===== src/rtl/tts_pkg.sv =====
// Shared host-message layout and command/status types for the host parameter bus.
// The field offsets describe where each field sits inside in_config_data.
package tts_pkg;

    typedef enum logic [7:0] {
        HPB_WR = 8'h01,
        HPB_RD = 8'h02
    } t_hpb_cmd;

    typedef enum logic [1:0] {
        ST_OK      = 2'd0,
        ST_BAD_TGT = 2'd1,
        ST_BAD_CMD = 2'd2,
        ST_TIMEOUT = 2'd3
    } t_hpb_status;

    localparam int unsigned CMD_B      = 0;
    localparam int unsigned CMD_W      = 8;
    localparam int unsigned RAM_B      = 8;
    localparam int unsigned RAM_W      = 8;
    localparam int unsigned ADDR_B     = 16;
    localparam int unsigned ADDR_MAX_W = 32;
    localparam int unsigned BYTE_EN_B  = 48;
    localparam int unsigned BE_MAX_W   = 16;
    localparam int unsigned DATA_B     = 64;
    localparam int unsigned DATA_MAX_W = 128;

    typedef struct packed {
        logic [DATA_MAX_W-1:0] data;
        logic [BE_MAX_W-1:0]   byte_en;
        logic [ADDR_MAX_W-1:0] addr;
        logic [RAM_W-1:0]      ram;
        logic [CMD_W-1:0]      cmd;
    } t_host_msg_map;

    // Width of a target index; a single target still needs one bit.
    function automatic int unsigned sel_w(input int unsigned n);
        return (n > 1) ? $clog2(n) : 1;
    endfunction

endpackage


===== src/rtl/hpb_cmd_decode.sv =====
// Combinational strip of a host message into its fields, plus classification
// of unknown targets (checked first) and unknown commands.
module hpb_cmd_decode
    import tts_pkg::*;
#(
    parameter int unsigned NUM_TGT = 4,
    parameter int unsigned ADDR_W  = 16,
    parameter int unsigned DATA_W  = 128,
    parameter int unsigned CFG_W   = 256,
    parameter int unsigned SEL_W   = 2
) (
    input  logic [CFG_W-1:0]    msg,
    output logic [SEL_W-1:0]    sel,
    output logic                is_wr,
    output logic [ADDR_W-1:0]   addr,
    output logic [DATA_W-1:0]   data,
    output logic [DATA_W/8-1:0] byte_en,
    output t_hpb_status         status
);
    logic [CMD_W-1:0] cmd;
    logic [RAM_W-1:0] ram;
    logic             unused_msg;

    always_comb begin
        cmd        = msg[CMD_B +: CMD_W];
        ram        = msg[RAM_B +: RAM_W];
        addr       = msg[ADDR_B +: ADDR_W];
        byte_en    = msg[BYTE_EN_B +: DATA_W/8];
        data       = msg[DATA_B +: DATA_W];
        sel        = ram[SEL_W-1:0];
        is_wr      = (cmd == HPB_WR);
        unused_msg = ^msg;
        if (ram >= RAM_W'(NUM_TGT)) begin
            status = ST_BAD_TGT;
        end else if (cmd != HPB_WR && cmd != HPB_RD) begin
            status = ST_BAD_CMD;
        end else begin
            status = ST_OK;
        end
    end

endmodule


===== src/rtl/hpb_router.sv =====
// Host parameter bus router: one command in flight, routed to a single RCB target,
// with per-command status response, done timeout and saturating activity counters.
module hpb_router
    import tts_pkg::*;
#(
    parameter int unsigned NUM_TGT     = 4,
    parameter int unsigned ADDR_W      = 16,
    parameter int unsigned DATA_W      = 128,
    parameter int unsigned CFG_W       = 256,
    parameter int unsigned TIMEOUT_CYC = 1024,
    parameter logic [15:0] CNT_MAX     = 16'hFFFF
) (
    input  logic                      clk,
    input  logic                      reset_n,
    input  logic                      in_config_valid,
    input  logic [CFG_W-1:0]          in_config_data,
    output logic                      in_config_accept,
    output logic [NUM_TGT-1:0]        tgt_wr_req,
    output logic [NUM_TGT-1:0]        tgt_rd_req,
    output logic [ADDR_W-1:0]         tgt_addr,
    output logic [DATA_W-1:0]         tgt_wr_data,
    output logic [DATA_W/8-1:0]       tgt_byte_en,
    input  logic [NUM_TGT-1:0]        tgt_done,
    input  logic [NUM_TGT*DATA_W-1:0] tgt_rd_data,
    output logic                      rsp_valid,
    input  logic                      rsp_ready,
    output logic [1:0]                rsp_status,
    output logic [DATA_W-1:0]         rsp_data,
    output logic [15:0]               cnt_wr,
    output logic [15:0]               cnt_rd,
    output logic [15:0]               cnt_err
);
    localparam int unsigned BE_W  = DATA_W / 8;
    localparam int unsigned SEL_W = sel_w(NUM_TGT);
    localparam int unsigned TMO_W = sel_w(TIMEOUT_CYC);

    typedef enum logic [1:0] {
        S_IDLE,
        S_ISSUE,
        S_RESP
    } t_state;

    t_state             state, state_nxt;
    t_hpb_status        dec_status, status_q;
    logic [SEL_W-1:0]   dec_sel, sel;
    logic               dec_wr, is_wr;
    logic [ADDR_W-1:0]  dec_addr;
    logic [DATA_W-1:0]  dec_data, rd_mux;
    logic [BE_W-1:0]    dec_be;
    logic [TMO_W-1:0]   tmo_cnt;
    logic [NUM_TGT-1:0] sel_onehot;
    logic               capture, handshake, done_sel, tmo_hit;

    hpb_cmd_decode #(
        .NUM_TGT (NUM_TGT),
        .ADDR_W  (ADDR_W),
        .DATA_W  (DATA_W),
        .CFG_W   (CFG_W),
        .SEL_W   (SEL_W)
    ) u_decode (
        .msg     (in_config_data),
        .sel     (dec_sel),
        .is_wr   (dec_wr),
        .addr    (dec_addr),
        .data    (dec_data),
        .byte_en (dec_be),
        .status  (dec_status)
    );

    always_comb begin
        in_config_accept = (state == S_IDLE);
        rsp_valid        = (state == S_RESP);
        rsp_status       = status_q;
        capture          = in_config_valid && (state == S_IDLE);
        handshake        = rsp_ready && (state == S_RESP);
        sel_onehot       = '0;
        rd_mux           = '0;
        for (int unsigned i = 0; i < NUM_TGT; i++) begin
            if (sel == SEL_W'(i)) begin
                sel_onehot[i] = 1'b1;
                rd_mux        = tgt_rd_data[i*DATA_W +: DATA_W];
            end
        end
        // Only the addressed target's done counts; the others are masked off.
        done_sel   = |(tgt_done & sel_onehot);
        tmo_hit    = (tmo_cnt == TMO_W'(TIMEOUT_CYC - 1));
        tgt_wr_req = (state == S_ISSUE && is_wr)  ? sel_onehot : '0;
        tgt_rd_req = (state == S_ISSUE && !is_wr) ? sel_onehot : '0;
    end

    always_comb begin
        state_nxt = state;
        case (state)
            S_IDLE:  if (capture) state_nxt = (dec_status == ST_OK) ? S_ISSUE : S_RESP;
            S_ISSUE: if (done_sel || tmo_hit) state_nxt = S_RESP;
            S_RESP:  if (handshake) state_nxt = S_IDLE;
            default: state_nxt = S_IDLE;
        endcase
    end

    always_ff @(posedge clk or negedge reset_n) begin
        if (!reset_n) begin
            state <= S_IDLE;
        end else begin
            state <= state_nxt;
        end
    end

    always_ff @(posedge clk or negedge reset_n) begin
        if (!reset_n) begin
            sel         <= '0;
            is_wr       <= 1'b0;
            tmo_cnt     <= '0;
            tgt_addr    <= '0;
            tgt_wr_data <= '0;
            tgt_byte_en <= '0;
            status_q    <= ST_OK;
            rsp_data    <= '0;
            cnt_wr      <= '0;
            cnt_rd      <= '0;
            cnt_err     <= '0;
        end else begin
            if (capture) begin
                sel      <= dec_sel;
                is_wr    <= dec_wr;
                tmo_cnt  <= '0;
                status_q <= dec_status;
                rsp_data <= '0;
                if (dec_status == ST_OK) begin
                    tgt_addr    <= dec_addr;
                    tgt_wr_data <= dec_data;
                    tgt_byte_en <= dec_be;
                end
            end
            // done is tested before the timeout so a late-but-present done still wins.
            if (state == S_ISSUE) begin
                if (done_sel) begin
                    status_q <= ST_OK;
                    rsp_data <= is_wr ? '0 : rd_mux;
                end else if (tmo_hit) begin
                    status_q <= ST_TIMEOUT;
                    rsp_data <= '0;
                end else begin
                    tmo_cnt <= tmo_cnt + TMO_W'(1);
                end
            end
            if (handshake) begin
                if (status_q != ST_OK) begin
                    if (cnt_err != CNT_MAX) cnt_err <= cnt_err + 16'd1;
                end else if (is_wr) begin
                    if (cnt_wr != CNT_MAX) cnt_wr <= cnt_wr + 16'd1;
                end else begin
                    if (cnt_rd != CNT_MAX) cnt_rd <= cnt_rd + 16'd1;
                end
            end
        end
    end

endmodule

===== config.mk =====
export PLATFORM = asap7
export DESIGN_NAME = hpb_router
export DESIGN_NICKNAME = d
export VERILOG_FILES = /design/src/rtl/tts_pkg.sv /design/src/rtl/hpb_cmd_decode.sv /design/src/rtl/hpb_router.sv
export SDC_FILE = /design/constraint.sdc
export NUM_CORES = 1
export LEC_CHECK = 0
export ABC_AREA = 1
export BUFFER_PORTS_ARGS = -buffer_cell BUFx2_ASAP7_75t_R
export CAP_MARGIN = 20
export CORE_AREA = 2.5 2.5 36.2 36.4
export CORNER = TC
export CTS_BUF_LIST = BUFx4_ASAP7_75t_R
export CTS_CLUSTER_DIAMETER = 25
export DETAILED_ROUTE_END_ITERATION = 10
export DIE_AREA = 0 0 38.7 38.9
export SLEW_MARGIN = 15
export SYNTH_ARGS = -nofsm -noshare
export SYNTH_HDL_FRONTEND = slang
export SYNTH_HIERARCHICAL = 1
export SYNTH_MINIMUM_KEEP_SIZE = 0
export SYNTH_SLANG_ARGS = --single-unit

===== constraint.sdc =====
# times in ps, capacitances in fF
create_clock -name clk -period 394 [get_ports clk]
set_clock_uncertainty 15 [all_clocks]
set_input_delay 59.1 -clock clk [delete_from_list [all_inputs] [get_ports clk]]
set_output_delay 59.1 -clock clk [all_outputs]
set_load 10 [all_outputs]

==> results of run 1 <==
==> synthesized netlist by cell type (all sizes together) <==
master     instances
OR3               20
OA21             101
AOI22             24
AND3              18
NAND3              9
AND2              14
NOR2             224
AO21             398
OAI21            190
XOR2              35
INV              474
AOI211             1
XNOR2              2
BUF              330
AOI21             13
OR4                3
NAND2            339
AND4              18
DFFASRHQN        353
OAI22              1
TIEHI              1
NOR3               5
AO22             107
==> power groups by stage <==
stage,registers (mW),clock network (mW),logic (mW)
after global routing,1.23,0.949,3.71
final,1.22,0.897,3.59
after global placement,1.23,0,2.72
after detailed placement,1.24,0,2.73
after CTS,1.21,0.901,3.38
after floorplan,1.22,0,2.21
==> state kept, by name, summed over array words and instances (netlist names), 10 cells and up <==
register,count
tgt_byte_en,16
tmo_cnt,10
cnt_err,16
cnt_wr,16
rsp_data,128
tgt_wr_data,128
tgt_addr,16
cnt_rd,16
==> tightest hold or removal path: cells and delay by family <==
family          cells  cell delay [ps]
compound gates      2               26
buf+inv             3               41
simple gates        2               25
==> cell families after synthesis <==
family / share of synthesized area, %
buffers and inverters: 13.9
xor gates and xnor gates: 1.79
and+or+nand+nor: 17.7
other: 0.0132
AOI/OAI and AO/OA: 26.2
DFF: 40.4
==> layer usage <==
metal | up-vias | track usage (%) | wire (µm)
M1 | 12882 | - | -
M2 | 18612 | 21.8 | 4610
M3 | 3498 | 20.8 | 6820
M4 | 724 | 9.57 | 3340
M5 | 22 | 6.57 | 1380
M6 | 0 | 0 | 3
M7 | - | 0 | 0
==> placed cells by master (no fill, tap or decap), types with 32 or more instances in the layout <==
master and count:
AO22x1 106, TIEHIx1 353, DFFASRHQNx1 353, NOR2x1 216, NAND2x1 334, BUFx3 72
INVx1 468, OAI21x1 190, XOR2x2 35, BUFx6f 32, OA21x2 101, AO21x1 398
BUFx4 102, BUFx2 2219
==> timing repair <==
action | in CTS | in global routing
endpoints found under the setup margin | 9 | 111
setup buffers | 27 | 9
hold buffers | 859 | 329
cloned | 9 | 1
hold endpoints to repair | 347 | 227
pin swaps | 6 | 8
==> how the worst min path moves through the flow <==
stage / to / slack, ps / cells after the start
2_1_floorplan: cnt_err[0]$_DFFE_PN0P_ / 23 / 0
3_3_place_gp: tmo_cnt[2]$_DFF_PN0_ / 41 / 1
3_5_place_dp: tmo_cnt[2]$_DFF_PN0_ / 42 / 1
4_1_cts: rsp_data[36]$_DFF_PN0_ / -36 / 5
5_1_grt: rsp_data[22]$_DFF_PN0_ / -0.2 / 6
6_report: rsp_data[63]$_DFF_PN0_ / 11 / 7
==> layout make-up <==
cell class | instances | area (µm²) | area share [%]
tie cells | 353 | 15.4 | 2.96
repair buffers | 2353 | 180 | 34.4
well taps | 311 | 9.07 | 1.74
clock buffers | 101 | 10.3 | 1.97
flip-flops and latches | 353 | 134 | 25.6
clock inverters | 18 | 1.18 | 0.226
multi-input cells | 1522 | 152 | 29.1
inverters | 474 | 20.8 | 3.99
==> per-stage QoR <==
step	hold slack (ps)	total power, mW	area [µm²]	std cells	TNS (ps)
final	10.6	5.70	522	5485	0
after global routing	-0.221	5.88	522	5485	-79.5
after CTS	-35.7	5.50	496	5149	-41.5
after detailed placement	41.7	3.97	416	4135	0
after global placement	41.0	3.96	416	4135	0
after floorplan	22.9	3.43	346	3032	0
==> reports/metrics.csv, run 1 <==
stage,metric,value,unit
power_and_ir_drop,leakage,448,nW
finish,antenna_cells,0,
route,drc,0,
die,fp.dieW,38.7,µm
clock_network,numCtsBuffers,69,
run,maxCapViolCount,0,
grt,grt_overflow,0,
logic_synthesis,ys_seq_area_share,40.4,%
clock_network,cts_root_buffer,BUFx4,
worst_setup_path,cp.required,320,ps
route,wl,16200,µm
worst_setup_path,critPathBufInv,4,
worst_setup_path,r2r_slack,10,ps
worst_setup_path,arrival,314,ps
logic_synthesis,syn_avg_cell_area,0.124,µm²
timing,fmax,2580,MHz
timing,finalHoldViolCount,0,
timing,layout_min_cycle_time,388,ps
timing,timing.final.ws_setup,5.70,ps
place,dpl.hpwl,12000,µm
power_and_ir_drop,p_int,3.16,mW
worst_setup_path,start_kind,flip-flop,
finish,drive_above_1_share,51.2,%
timing,rsz0062_at_grt,yes,
worst_setup_path,cpPeakStageDelay,75,ps
die,start_util,29.4,%
worst_setup_path,r2r_cells,10,
finish,final_util,46.4,%
clock_network,path_clk_slew,18,ps
grt,first_global_vias,30324,
die,rows,124,
worst_setup_path,crit_chain,BUFx3 -> INVx4 -> NOR2x2 -> BUFx16f -> AND3x1 -> BUFx6f,
worst_setup_path,startpoint,sel[1]$_DFFE_PN0P_,
worst_setup_path,worstPathMaxFanout,5,
clock_network,htree_levels,3,
die,die_area,0.00151,mm²
grt,grt_pass1_wl,20800,µm
power_and_ir_drop,peakVddDrop,3.11,mV
route,vias,35738,
worst_setup_path,cp_top_family,buffers and inverters,
clock_network,cts.sinks,353,
power_and_ir_drop,clkPwrFrac,15.7,%
power_and_ir_drop,p_sw,2.54,mW
route,final_antenna_net_count,0,
worst_setup_path,timing.rr.end,rsp_data[50]$_DFF_PN0_,
timing,finalCritPeriodShare,98.6,%
timing,worst_slew_pin_slew,185,ps
logic_synthesis,ys_warn_count,33,
grt,grt_max_degree,117,
hold_path,worstHoldPathType,in -> reg,
logic_synthesis,synth_top_area_share,40.4,%
logic_synthesis,yosys-top-cells-area,"DFFASRHQNx1 (40%), AO21x1 (11%), NAND2x1 (9.0%)",
die,die_y,38.9,µm
worst_setup_path,endpoint,tgt_rd_req[1],
place,gp_congestion,0.638,
outcome,status,"complete, no violations",
finish,fill_cells,5618,
clock_network,cts_tree,built,
worst_setup_path,reg2reg_from,sel[1]$_DFFE_PN0P_,
finish,nets,5902,
route,routed_via_density,6.52,
timing,slew_headroom,42.2,%
power_and_ir_drop,switching_share,44.5,%
die,fp.coreArea,0.00113,mm²
route,first_iter_violations,600,
finish,syn2layout_area_growth,57.8,%
worst_setup_path,crit_type,reg -> out,
hold_path,min-delay-start,tgt_rd_data[447],
clock_network,clkLatencyLatePin,108,ps
worst_setup_path,critPathCaptureType,output port,
worst_setup_path,slowest_stage,DFFASRHQNx1,
die,ios,1124,
grt,grt_usage,11.8,%
power_and_ir_drop,p_seq_share,21.4,%
logic_synthesis,ys_ff_latch,353,
logic_synthesis,synth_largest_area_cell,DFFASRHQNx1,
timing,slew_viol_final,0,
route,wl_per_cell,2.94,µm
power_and_ir_drop,combPwrFrac,62.9,%
route,dr.pass1.iters,4,
worst_setup_path,path_depth,6,
place,dpl_worst_slack,22.8,ps
power_and_ir_drop,powerDensity,10900,mW/mm²
logic_synthesis,netlist_area,331,µm²
clock_network,clockBufferDepth,3,
timing,finalSetupViolCount,0,
logic_synthesis,synthCells,2680,
place,io_buffers,1043,
logic_synthesis,ys_types,30,
No activity file was read; power rests on OpenSTA's default activity.
==> inputs of run 2 (changes only) <==
--- a/config.mk
+++ b/config.mk
@@ -8,15 +8,13 @@
 export ABC_AREA = 1
 export BUFFER_PORTS_ARGS = -buffer_cell BUFx2_ASAP7_75t_R
 export CAP_MARGIN = 20
-export CORE_AREA = 2.5 2.5 36.2 36.4
+export CORE_AREA = 2.5 2.5 36 36.2
 export CORNER = TC
 export CTS_BUF_LIST = BUFx4_ASAP7_75t_R
 export CTS_CLUSTER_DIAMETER = 25
 export DETAILED_ROUTE_END_ITERATION = 10
-export DIE_AREA = 0 0 38.7 38.9
+export DIE_AREA = 0 0 38.5 38.7
 export SLEW_MARGIN = 15
 export SYNTH_ARGS = -nofsm -noshare
 export SYNTH_HDL_FRONTEND = slang
-export SYNTH_HIERARCHICAL = 1
-export SYNTH_MINIMUM_KEEP_SIZE = 0
 export SYNTH_SLANG_ARGS = --single-unit
==> run 2 against run 1 <==
  * Core utilization is 0.42 points higher
  * Cell area is 0.27% higher
  * Via count is 2.5% higher
  * First-iteration DRC count is 18% higher
  * Critical path type is now reg -> reg
  * Critical endpoint is now rsp_data[103]$_DFF_PN0_
  * Largest cell class unchanged
  * Highest routed layer is now M7
==> reports/metrics.csv, run 2 <==
stage,metric,value,unit,change
place,dpl_worst_slack,12.7,ps,was 22.8 ps
logic_synthesis,synth_top_area_share,40.9,%,was 40.4%
finish,regArea,134,µm²,unchanged
clock_network,path_clk_slew,19,ps,was 18 ps
worst_setup_path,worstPathMaxFanout,50,,was 5
timing,finalHoldViolCount,0,,unchanged
clock_network,clkLatencyLatePin,109,ps,was 108 ps
route,dr.pass1.iters,5,,was 4
worst_setup_path,cp.required,464,ps,was 320 ps
route,first_iter_violations,710,,was 600
timing,timing.final.ws_setup,2.00,ps,was 5.70 ps
run,maxCapViolCount,0,,unchanged
hold_path,hold_depth,6,,was 7
clock_network,cts.sinks,353,,unchanged
power_and_ir_drop,powerDensity,7820,mW/mm²,was 10900 mW/mm²
hold_path,worstHoldPathType,in -> reg,,unchanged
logic_synthesis,synth_largest_area_cell,DFFASRHQNx1,,unchanged
grt,grt_max_degree,101,,was 117
place,io_buffers,1043,,unchanged
grt,first_global_vias,31323,,was 30324
logic_synthesis,ys_ff_latch,353,,unchanged
place,placed_area,422,µm²,was 416 µm²
place,dpl.hpwl,12900,µm,was 12000 µm
timing,layout_min_cycle_time,392,ps,was 388 ps
die,die_y,38.7,µm,was 38.9 µm
logic_synthesis,syn_avg_cell_area,0.137,µm²,was 0.124 µm²
route,wl,16800,µm,was 16200 µm
finish,fill_cells,5663,,was 5618
logic_synthesis,ys_warn_count,1,,was 33
finish,top_regs,"rsp_data: 128 flops, tgt_wr_data: 128 flops",,unchanged
finish,drive_above_1_share,50.9,%,was 51.2%
logic_synthesis,synth_commonest_cells,"INVx1 (454), DFFASRHQNx1 (353), AO21x1 (308)",,"was INVx1 (470), AO21x1 (398), DFFASRHQNx1 (353)"
grt,grt_pass1_wl,22200,µm,was 20800 µm
logic_synthesis,ys_seq_area_share,40.9,%,was 40.4%
die,start_util,29.2,%,was 29.4%
worst_setup_path,r2r_slack,2,ps,was 10 ps
grt,grt_overflow,0,,unchanged
die,rows,124,,unchanged
finish,multiInputGateArea,157,µm²,was 152 µm²
timing,fmax,2550,MHz,was 2580 MHz
worst_setup_path,cp_top_family,buffers and inverters,,unchanged
finish,nets,5722,,was 5902
timing,slew_headroom,12.1,%,was 42.2%
finish,antenna_cells,0,,unchanged
timing,finalCritPeriodShare,99.5,%,was 98.6%
die,die_area,0.00149,mm²,was 0.00151 mm²
clock_network,htree_levels,3,,unchanged
logic_synthesis,synth-main-ff-cell,DFFASRHQNx1,,unchanged
worst_setup_path,crit_type,reg -> reg,,was reg -> out
finish,final_common_cell,BUFx2,,unchanged
worst_setup_path,timing.rr.end,rsp_data[103]$_DFF_PN0_,,was rsp_data[50]$_DFF_PN0_
grt,grt_usage,12.7,%,was 11.8%
hold_path,min-delay-start,tgt_rd_data[77],,was tgt_rd_data[447]
timing,worst_slew_pin_slew,281,ps,was 185 ps
clock_network,numCtsBuffers,70,,was 69
worst_setup_path,cpPeakStageDelay,67,ps,was 75 ps
clock_network,cts_tree,built,,unchanged
logic_synthesis,ys_types,38,,was 30
worst_setup_path,crit_chain,BUFx6f -> INVx11 -> BUFx3 -> BUFx6f -> OAI21x1 -> AOI22x1 -> BUFx2 -> NAND3x1 -> BUFx2 -> OAI21x1,,was BUFx3 -> INVx4 -> NOR2x2 -> BUFx16f -> AND3x1 -> BUFx6f
clock_network,cts_root_buffer,BUFx4,,unchanged
power_and_ir_drop,power,4.10,mW,was 5.70 mW
die,fp.dieW,38.5,µm,was 38.7 µm
route,routed_via_density,6.90,,was 6.52
route,final_antenna_net_count,0,,unchanged
timing,finalSetupViolCount,0,,unchanged
logic_synthesis,yosys-top-cells-area,"DFFASRHQNx1 (41%), AOI22x1 (9.0%), OAI21x1 (8.5%)",,"was DFFASRHQNx1 (40%), AO21x1 (11%), NAND2x1 (9.0%)"
outcome,status,"complete, no violations",,unchanged
route,drc,0,,unchanged
die,ios,1124,,unchanged
worst_setup_path,critPathBufInv,6,,was 4
place,gp_congestion,0.696,,was 0.638
route,wl_per_cell,3.17,µm,was 2.94 µm
die,fp.coreArea,0.00112,mm²,was 0.00113 mm²
logic_synthesis,netlist_area,327,µm²,was 331 µm²
worst_setup_path,start_kind,flip-flop,,unchanged
worst_setup_path,r2r_cells,10,,unchanged
power_and_ir_drop,leakage,457,nW,was 448 nW
logic_synthesis,synth_most_common_cell,INVx1,,unchanged
worst_setup_path,slowest_stage,DFFASRHQNx1,,unchanged
logic_synthesis,synth_async_sr_flop_share,100,%,unchanged
finish,syn2layout_area_growth,60.1,%,was 57.8%
worst_setup_path,reg2reg_from,sel[1]$_DFFE_PN0P_,,unchanged
finish,layout_common_cells,"BUFx2 (2181), INVx1 (452), DFFASRHQNx1 (353), TIEHIx1 (353), AO21x1 (308)",,"was BUFx2 (2219), INVx1 (468), AO21x1 (398), DFFASRHQNx1 (353), TIEHIx1 (353)"
timing,slew_viol_final,0,,unchanged
clock_network,clockBufferDepth,3,,unchanged
logic_synthesis,synthCells,2394,,was 2680
timing,rsz0062_at_grt,yes,,unchanged
power_and_ir_drop,peakVddDrop,5.34,mV,was 3.11 mV
hold_path,hold_end,rsp_data[77]$_DFF_PN0_,,was rsp_data[63]$_DFF_PN0_
finish,post-route-cell-area,524,µm²,was 522 µm²
worst_setup_path,arrival,462,ps,was 314 ps
worst_setup_path,critPathCaptureType,flip-flop,,was output port
route,vias,36619,,was 35738
==> run 2: logic make-up after synthesis <==
group,Yosys count,share of synthesized area (%)
and+or+nand+nor,484,15.6
buffers and inverters,662,11.2
DFF,353,40.9
xor gates and xnor gates,44,2.16
other,1,0.0134
AOI/OAI and AO/OA,850,30.1
==> run 2: area by class of cell <==
cell class | instances | share of cell area [%]
sequential | 353 | 25.5
clock inverter | 20 | 0.270
clock buffer | 103 | 2.01
tie | 353 | 2.95
timing repair buffer | 2319 | 33.4
multi-input combinational | 1378 | 30.0
timing repair inverter | 2 | 0.0334
tap | 311 | 1.73
inverter | 469 | 4.01
==> run 2: tightest hold or removal path: stages <==
cell,delay [ps]
BUFx2,16
AO22x1,20
OAI21x1,11
BUFx2,17
OAI22x1,8
BUFx2,18
==> run 2: how the worst max path moves through the flow <==
stage | startpoint | end | depth (start not counted)
floorplan | cnt_rd[9]$_DFFE_PN0P_ | cnt_rd[0]$_DFFE_PN0P_ | 7
CTS | sel[0]$_DFFE_PN0P_ | tgt_rd_req[3] | 6
detailed placement | sel[1]$_DFFE_PN0P_ | rsp_data[2]$_DFF_PN0_ | 8
finish | sel[1]$_DFFE_PN0P_ | rsp_data[103]$_DFF_PN0_ | 10
global placement | sel[1]$_DFFE_PN0P_ | rsp_data[2]$_DFF_PN0_ | 8
global route | sel[1]$_DFFE_PN0P_ | tgt_rd_req[3] | 6
==> run 2: power breakdown <==
group	leakage, nW	switching, mW	internal (mW)
sequential	50.5	0.0235	0.627
combinational	393	1.43	1.10
clock	13.8	0.441	0.478
total	457	1.90	2.20
==> run 2: routing by layer <==
metal	vias up	global-route usage (%)	routed length, µm
M7	-	0.108	24
M1	12784	-	-
M4	949	10.6	3410
M2	19350	23.3	4670
M3	3498	22.3	6960
M5	32	7.41	1750
M6	6	0.0534	14
==> run 2: stage by stage <==
stage	cells	utilization [%]	TNS, ps	hold slack, ps
finish	5308	46.8	0	11.4
global route	5308	46.8	-43.2	0.0276
CTS	4978	44.6	-5.35	-40.8
detailed placement	3996	37.7	0	41.2
global placement	3996	37.7	0	40.6
floorplan	2746	-	0	22.9
==> run 2: repair_timing <==
item | in CTS | in global routing
pin swaps | 3 | 2
hold endpoints to repair | 368 | 88
setup endpoints to repair | 9 | 42
cloned | 6 | 1
hold buffers | 833 | 317
setup buffers | 20 | 12
==> inputs of run 3 (changes only) <==
--- a/config.mk
+++ b/config.mk
@@ -10,7 +10,7 @@
 export CAP_MARGIN = 20
 export CORE_AREA = 2.5 2.5 36 36.2
 export CORNER = TC
-export CTS_BUF_LIST = BUFx4_ASAP7_75t_R
+export CTS_BUF_LIST = BUFx2_ASAP7_75t_R BUFx4_ASAP7_75t_R BUFx8_ASAP7_75t_R
 export CTS_CLUSTER_DIAMETER = 25
 export DETAILED_ROUTE_END_ITERATION = 10
 export DIE_AREA = 0 0 38.5 38.7
==> run 3 against run 2 <==
  * Count of clock-buffer cells in the layout decreased by 29
  * Total power decreased by 4.5%
  * Maximum frequency increased by 0.72%
  * Critical path depth unchanged
  * Worst hold slack got worse by 0.15 ps
  * Combinational power decreased by 8.7%
  * Worst setup slack improved by 2.8 ps
  * First-iteration DRC count decreased by 11%
  * Largest cell class is now multi-input combinational cells
==> reports/metrics.csv, run 3 (same netlist as run 2, synthesis figures left out) <==
stage,metric,value,unit,change
outcome,status,"complete, no violations",,unchanged
power_and_ir_drop,powerDensity,8050,mW/mm²,was 7820 mW/mm²
clock_network,htree_levels,2,,was 3
clock_network,clkLatencyLatePin,93,ps,was 109 ps
place,placed_area,422,µm²,unchanged
grt,first_global_vias,30259,,was 31323
clock_network,clockBufferDepth,3,,unchanged
route,routed_via_density,7.13,,was 6.90
route,wl,16200,µm,was 16800 µm
worst_setup_path,cp.required,460,ps,was 464 ps
run,maxCapViolCount,0,,unchanged
clock_network,numCtsBuffers,46,,was 70
finish,antenna_cells,0,,unchanged
timing,finalCritPeriodShare,98.8,%,was 99.5%
place,dpl_worst_slack,12.7,ps,unchanged
power_and_ir_drop,peakVddDrop,4.76,mV,was 5.34 mV
finish,fin_cells,4765,,was 5308
timing,finalSetupViolCount,0,,unchanged
clock_network,cts_tree,built,,unchanged
timing,finalHoldViolCount,0,,unchanged
clock_network,cts.sinks,353,,unchanged
worst_setup_path,crit_type,reg -> reg,,unchanged
route,vias,33973,,was 36619
worst_setup_path,arrival,455,ps,was 462 ps
finish,final_common_cell,BUFx2,,unchanged
route,drc,0,,unchanged
die,die_y,38.7,µm,unchanged
place,dp_cells,3996,,unchanged
grt,grt_pass1_wl,21600,µm,was 22200 µm
timing,slew_viol_final,0,,unchanged
clock_network,path_clk_slew,16,ps,was 19 ps
timing,slew_headroom,12.8,%,was 12.1%
timing,hold_slack,11.2,ps,was 11.4 ps
die,fp.dieW,38.5,µm,unchanged
place,gp_congestion,0.696,,unchanged
grt,busiest_layer,M2,,unchanged
grt,grt_usage,12.3,%,was 12.7%
finish,top_regs,"rsp_data: 128 flops, tgt_wr_data: 128 flops",,unchanged
worst_setup_path,r2r_slack,5,ps,was 2 ps
worst_setup_path,worstPathMaxFanout,32,,was 50
hold_path,worstHoldPathType,in -> reg,,unchanged
finish,syn2layout_area_growth,48.5,%,was 60.1%
grt,grt_overflow,0,,unchanged
grt,grtUsagem3,21.4,%,was 22.3%
grt,m2_usage,23.4,%,was 23.3%
place,dpl.hpwl,12900,µm,unchanged
die,die_area,0.00149,mm²,unchanged
route,first_iter_violations,630,,was 710
die,start_util,29.2,%,unchanged
worst_setup_path,critPathCaptureType,flip-flop,,unchanged
die,ios,1124,,unchanged
route,final_antenna_net_count,0,,unchanged
clock_network,cts_root_buffer,BUFx8,,was BUFx4
die,rows,124,,unchanged
grt,grt_use_m4,9.65,%,was 10.6%
finish,final_util,43.4,%,was 46.8%
finish,layout_common_cells,"BUFx2 (1718), INVx1 (453), DFFASRHQNx1 (353), TIEHIx1 (353), AO21x1 (308)",,"was BUFx2 (2181), INVx1 (452), DFFASRHQNx1 (353), TIEHIx1 (353), AO21x1 (308)"
worst_setup_path,start_kind,flip-flop,,unchanged
die,fp.coreArea,0.00112,mm²,unchanged
finish,nets,5196,,was 5722
finish,fill_cells,5714,,was 5663
timing,worst_slew_pin_slew,279,ps,was 281 ps
power_and_ir_drop,leakage,404,nW,was 457 nW
timing,layout_min_cycle_time,389,ps,was 392 ps
place,io_buffers,1043,,unchanged
timing,fmax,2570,MHz,was 2550 MHz
finish,drive_above_1_share,44.9,%,was 50.9%
timing,timing.final.ws_setup,4.82,ps,was 2.00 ps
finish,post-route-cell-area,486,µm²,was 524 µm²
grt,grt_max_degree,101,,unchanged
route,dr.pass1.iters,4,,was 5
route,wl_per_cell,3.39,µm,was 3.17 µm
## run 3: cell types whose count changed in the layout (fill, tap and decap cells not counted), moves of 6 or more
cell / delta
BUFx12f: -6
BUFx2: -463
BUFx3: -17
BUFx4: -103
BUFx8: +57
INVx2: -10
## run 3: what timing repair did
item / 4_1_cts / 5_1_grt
setup endpoints to repair: 8 / 30
pin swaps: 1 / 3
setup buffers: 8 / 5
gates cloned: 2 / 3
hold buffers: 669 / 0
endpoints found under the hold margin: 364 / 0
## run 3: per-layer routing
metal | share of wire [%] | wire length (µm)
M2 | 29 | 4730
M3 | 40 | 6510
M4 | 19 | 3130
M5 | 11 | 1730
M6 | 0.22 | 35
M7 | 0.099 | 16
## run 3: layout make-up
| type | instances | area, µm² | area share (%) |
|---|---|---|---|
| well taps | 311 | 9.07 | 1.87 |
| repair buffers | 1819 | 138 | 28.3 |
| clock inverters | 8 | 0.860 | 0.177 |
| clock buffers | 74 | 11.2 | 2.31 |
| multi-input cells | 1378 | 157 | 32.3 |
| tie cells | 353 | 15.4 | 3.18 |
| flip-flops and latches | 353 | 134 | 27.5 |
| inverters | 469 | 20.9 | 4.30 |
## run 3: worst paths after layout
kind | endpoint | startpoint | depth (start not counted)
worst max-delay path | rsp_data[112]$_DFF_PN0_ | sel[0]$_DFFE_PN0P_ | 10
worst min-delay path | rsp_data[81]$_DFF_PN0_ | tgt_rd_data[337] | 5
worst max register to register | rsp_data[112]$_DFF_PN0_ | sel[0]$_DFFE_PN0P_ | 10
worst min register to register | cnt_wr[15]$_DFFE_PN0P_ | cnt_wr[15]$_DFFE_PN0P_ | 1
max in group asynchronous | tgt_wr_data[28]$_DFFE_PN0P_ | reset_n | 4
min in group asynchronous | rsp_data[72]$_DFF_PN0_ | reset_n | 4
## run 3: critical path, cell delays in order (launching register included)
cell and delay [ps]:
DFFASRHQNx1 68, BUFx6f 28, AND2x2 25, BUFx12f 26
BUFx6f 37, AOI22x1 33, BUFx2 27, AOI22x1 10
BUFx2 29, NAND3x1 19, OAI21x1 18
## run 3: report_power, final
group | total [mW] | internal (mW) | switching [mW]
Combinational | 2.31 | 0.952 | 1.36
Clock | 0.950 | 0.537 | 0.413
Sequential | 0.652 | 0.629 | 0.0232
Total | 3.91 | 2.12 | 1.80
## run 3: per-stage QoR
stage                     power [mW]  setup TNS [ps]
after detailed placement        2.48               0
after floorplan                 2.07               0
final                           3.91               0
after global placement          2.47               0
after global routing            4.05           -2.14
after CTS                       3.88               0
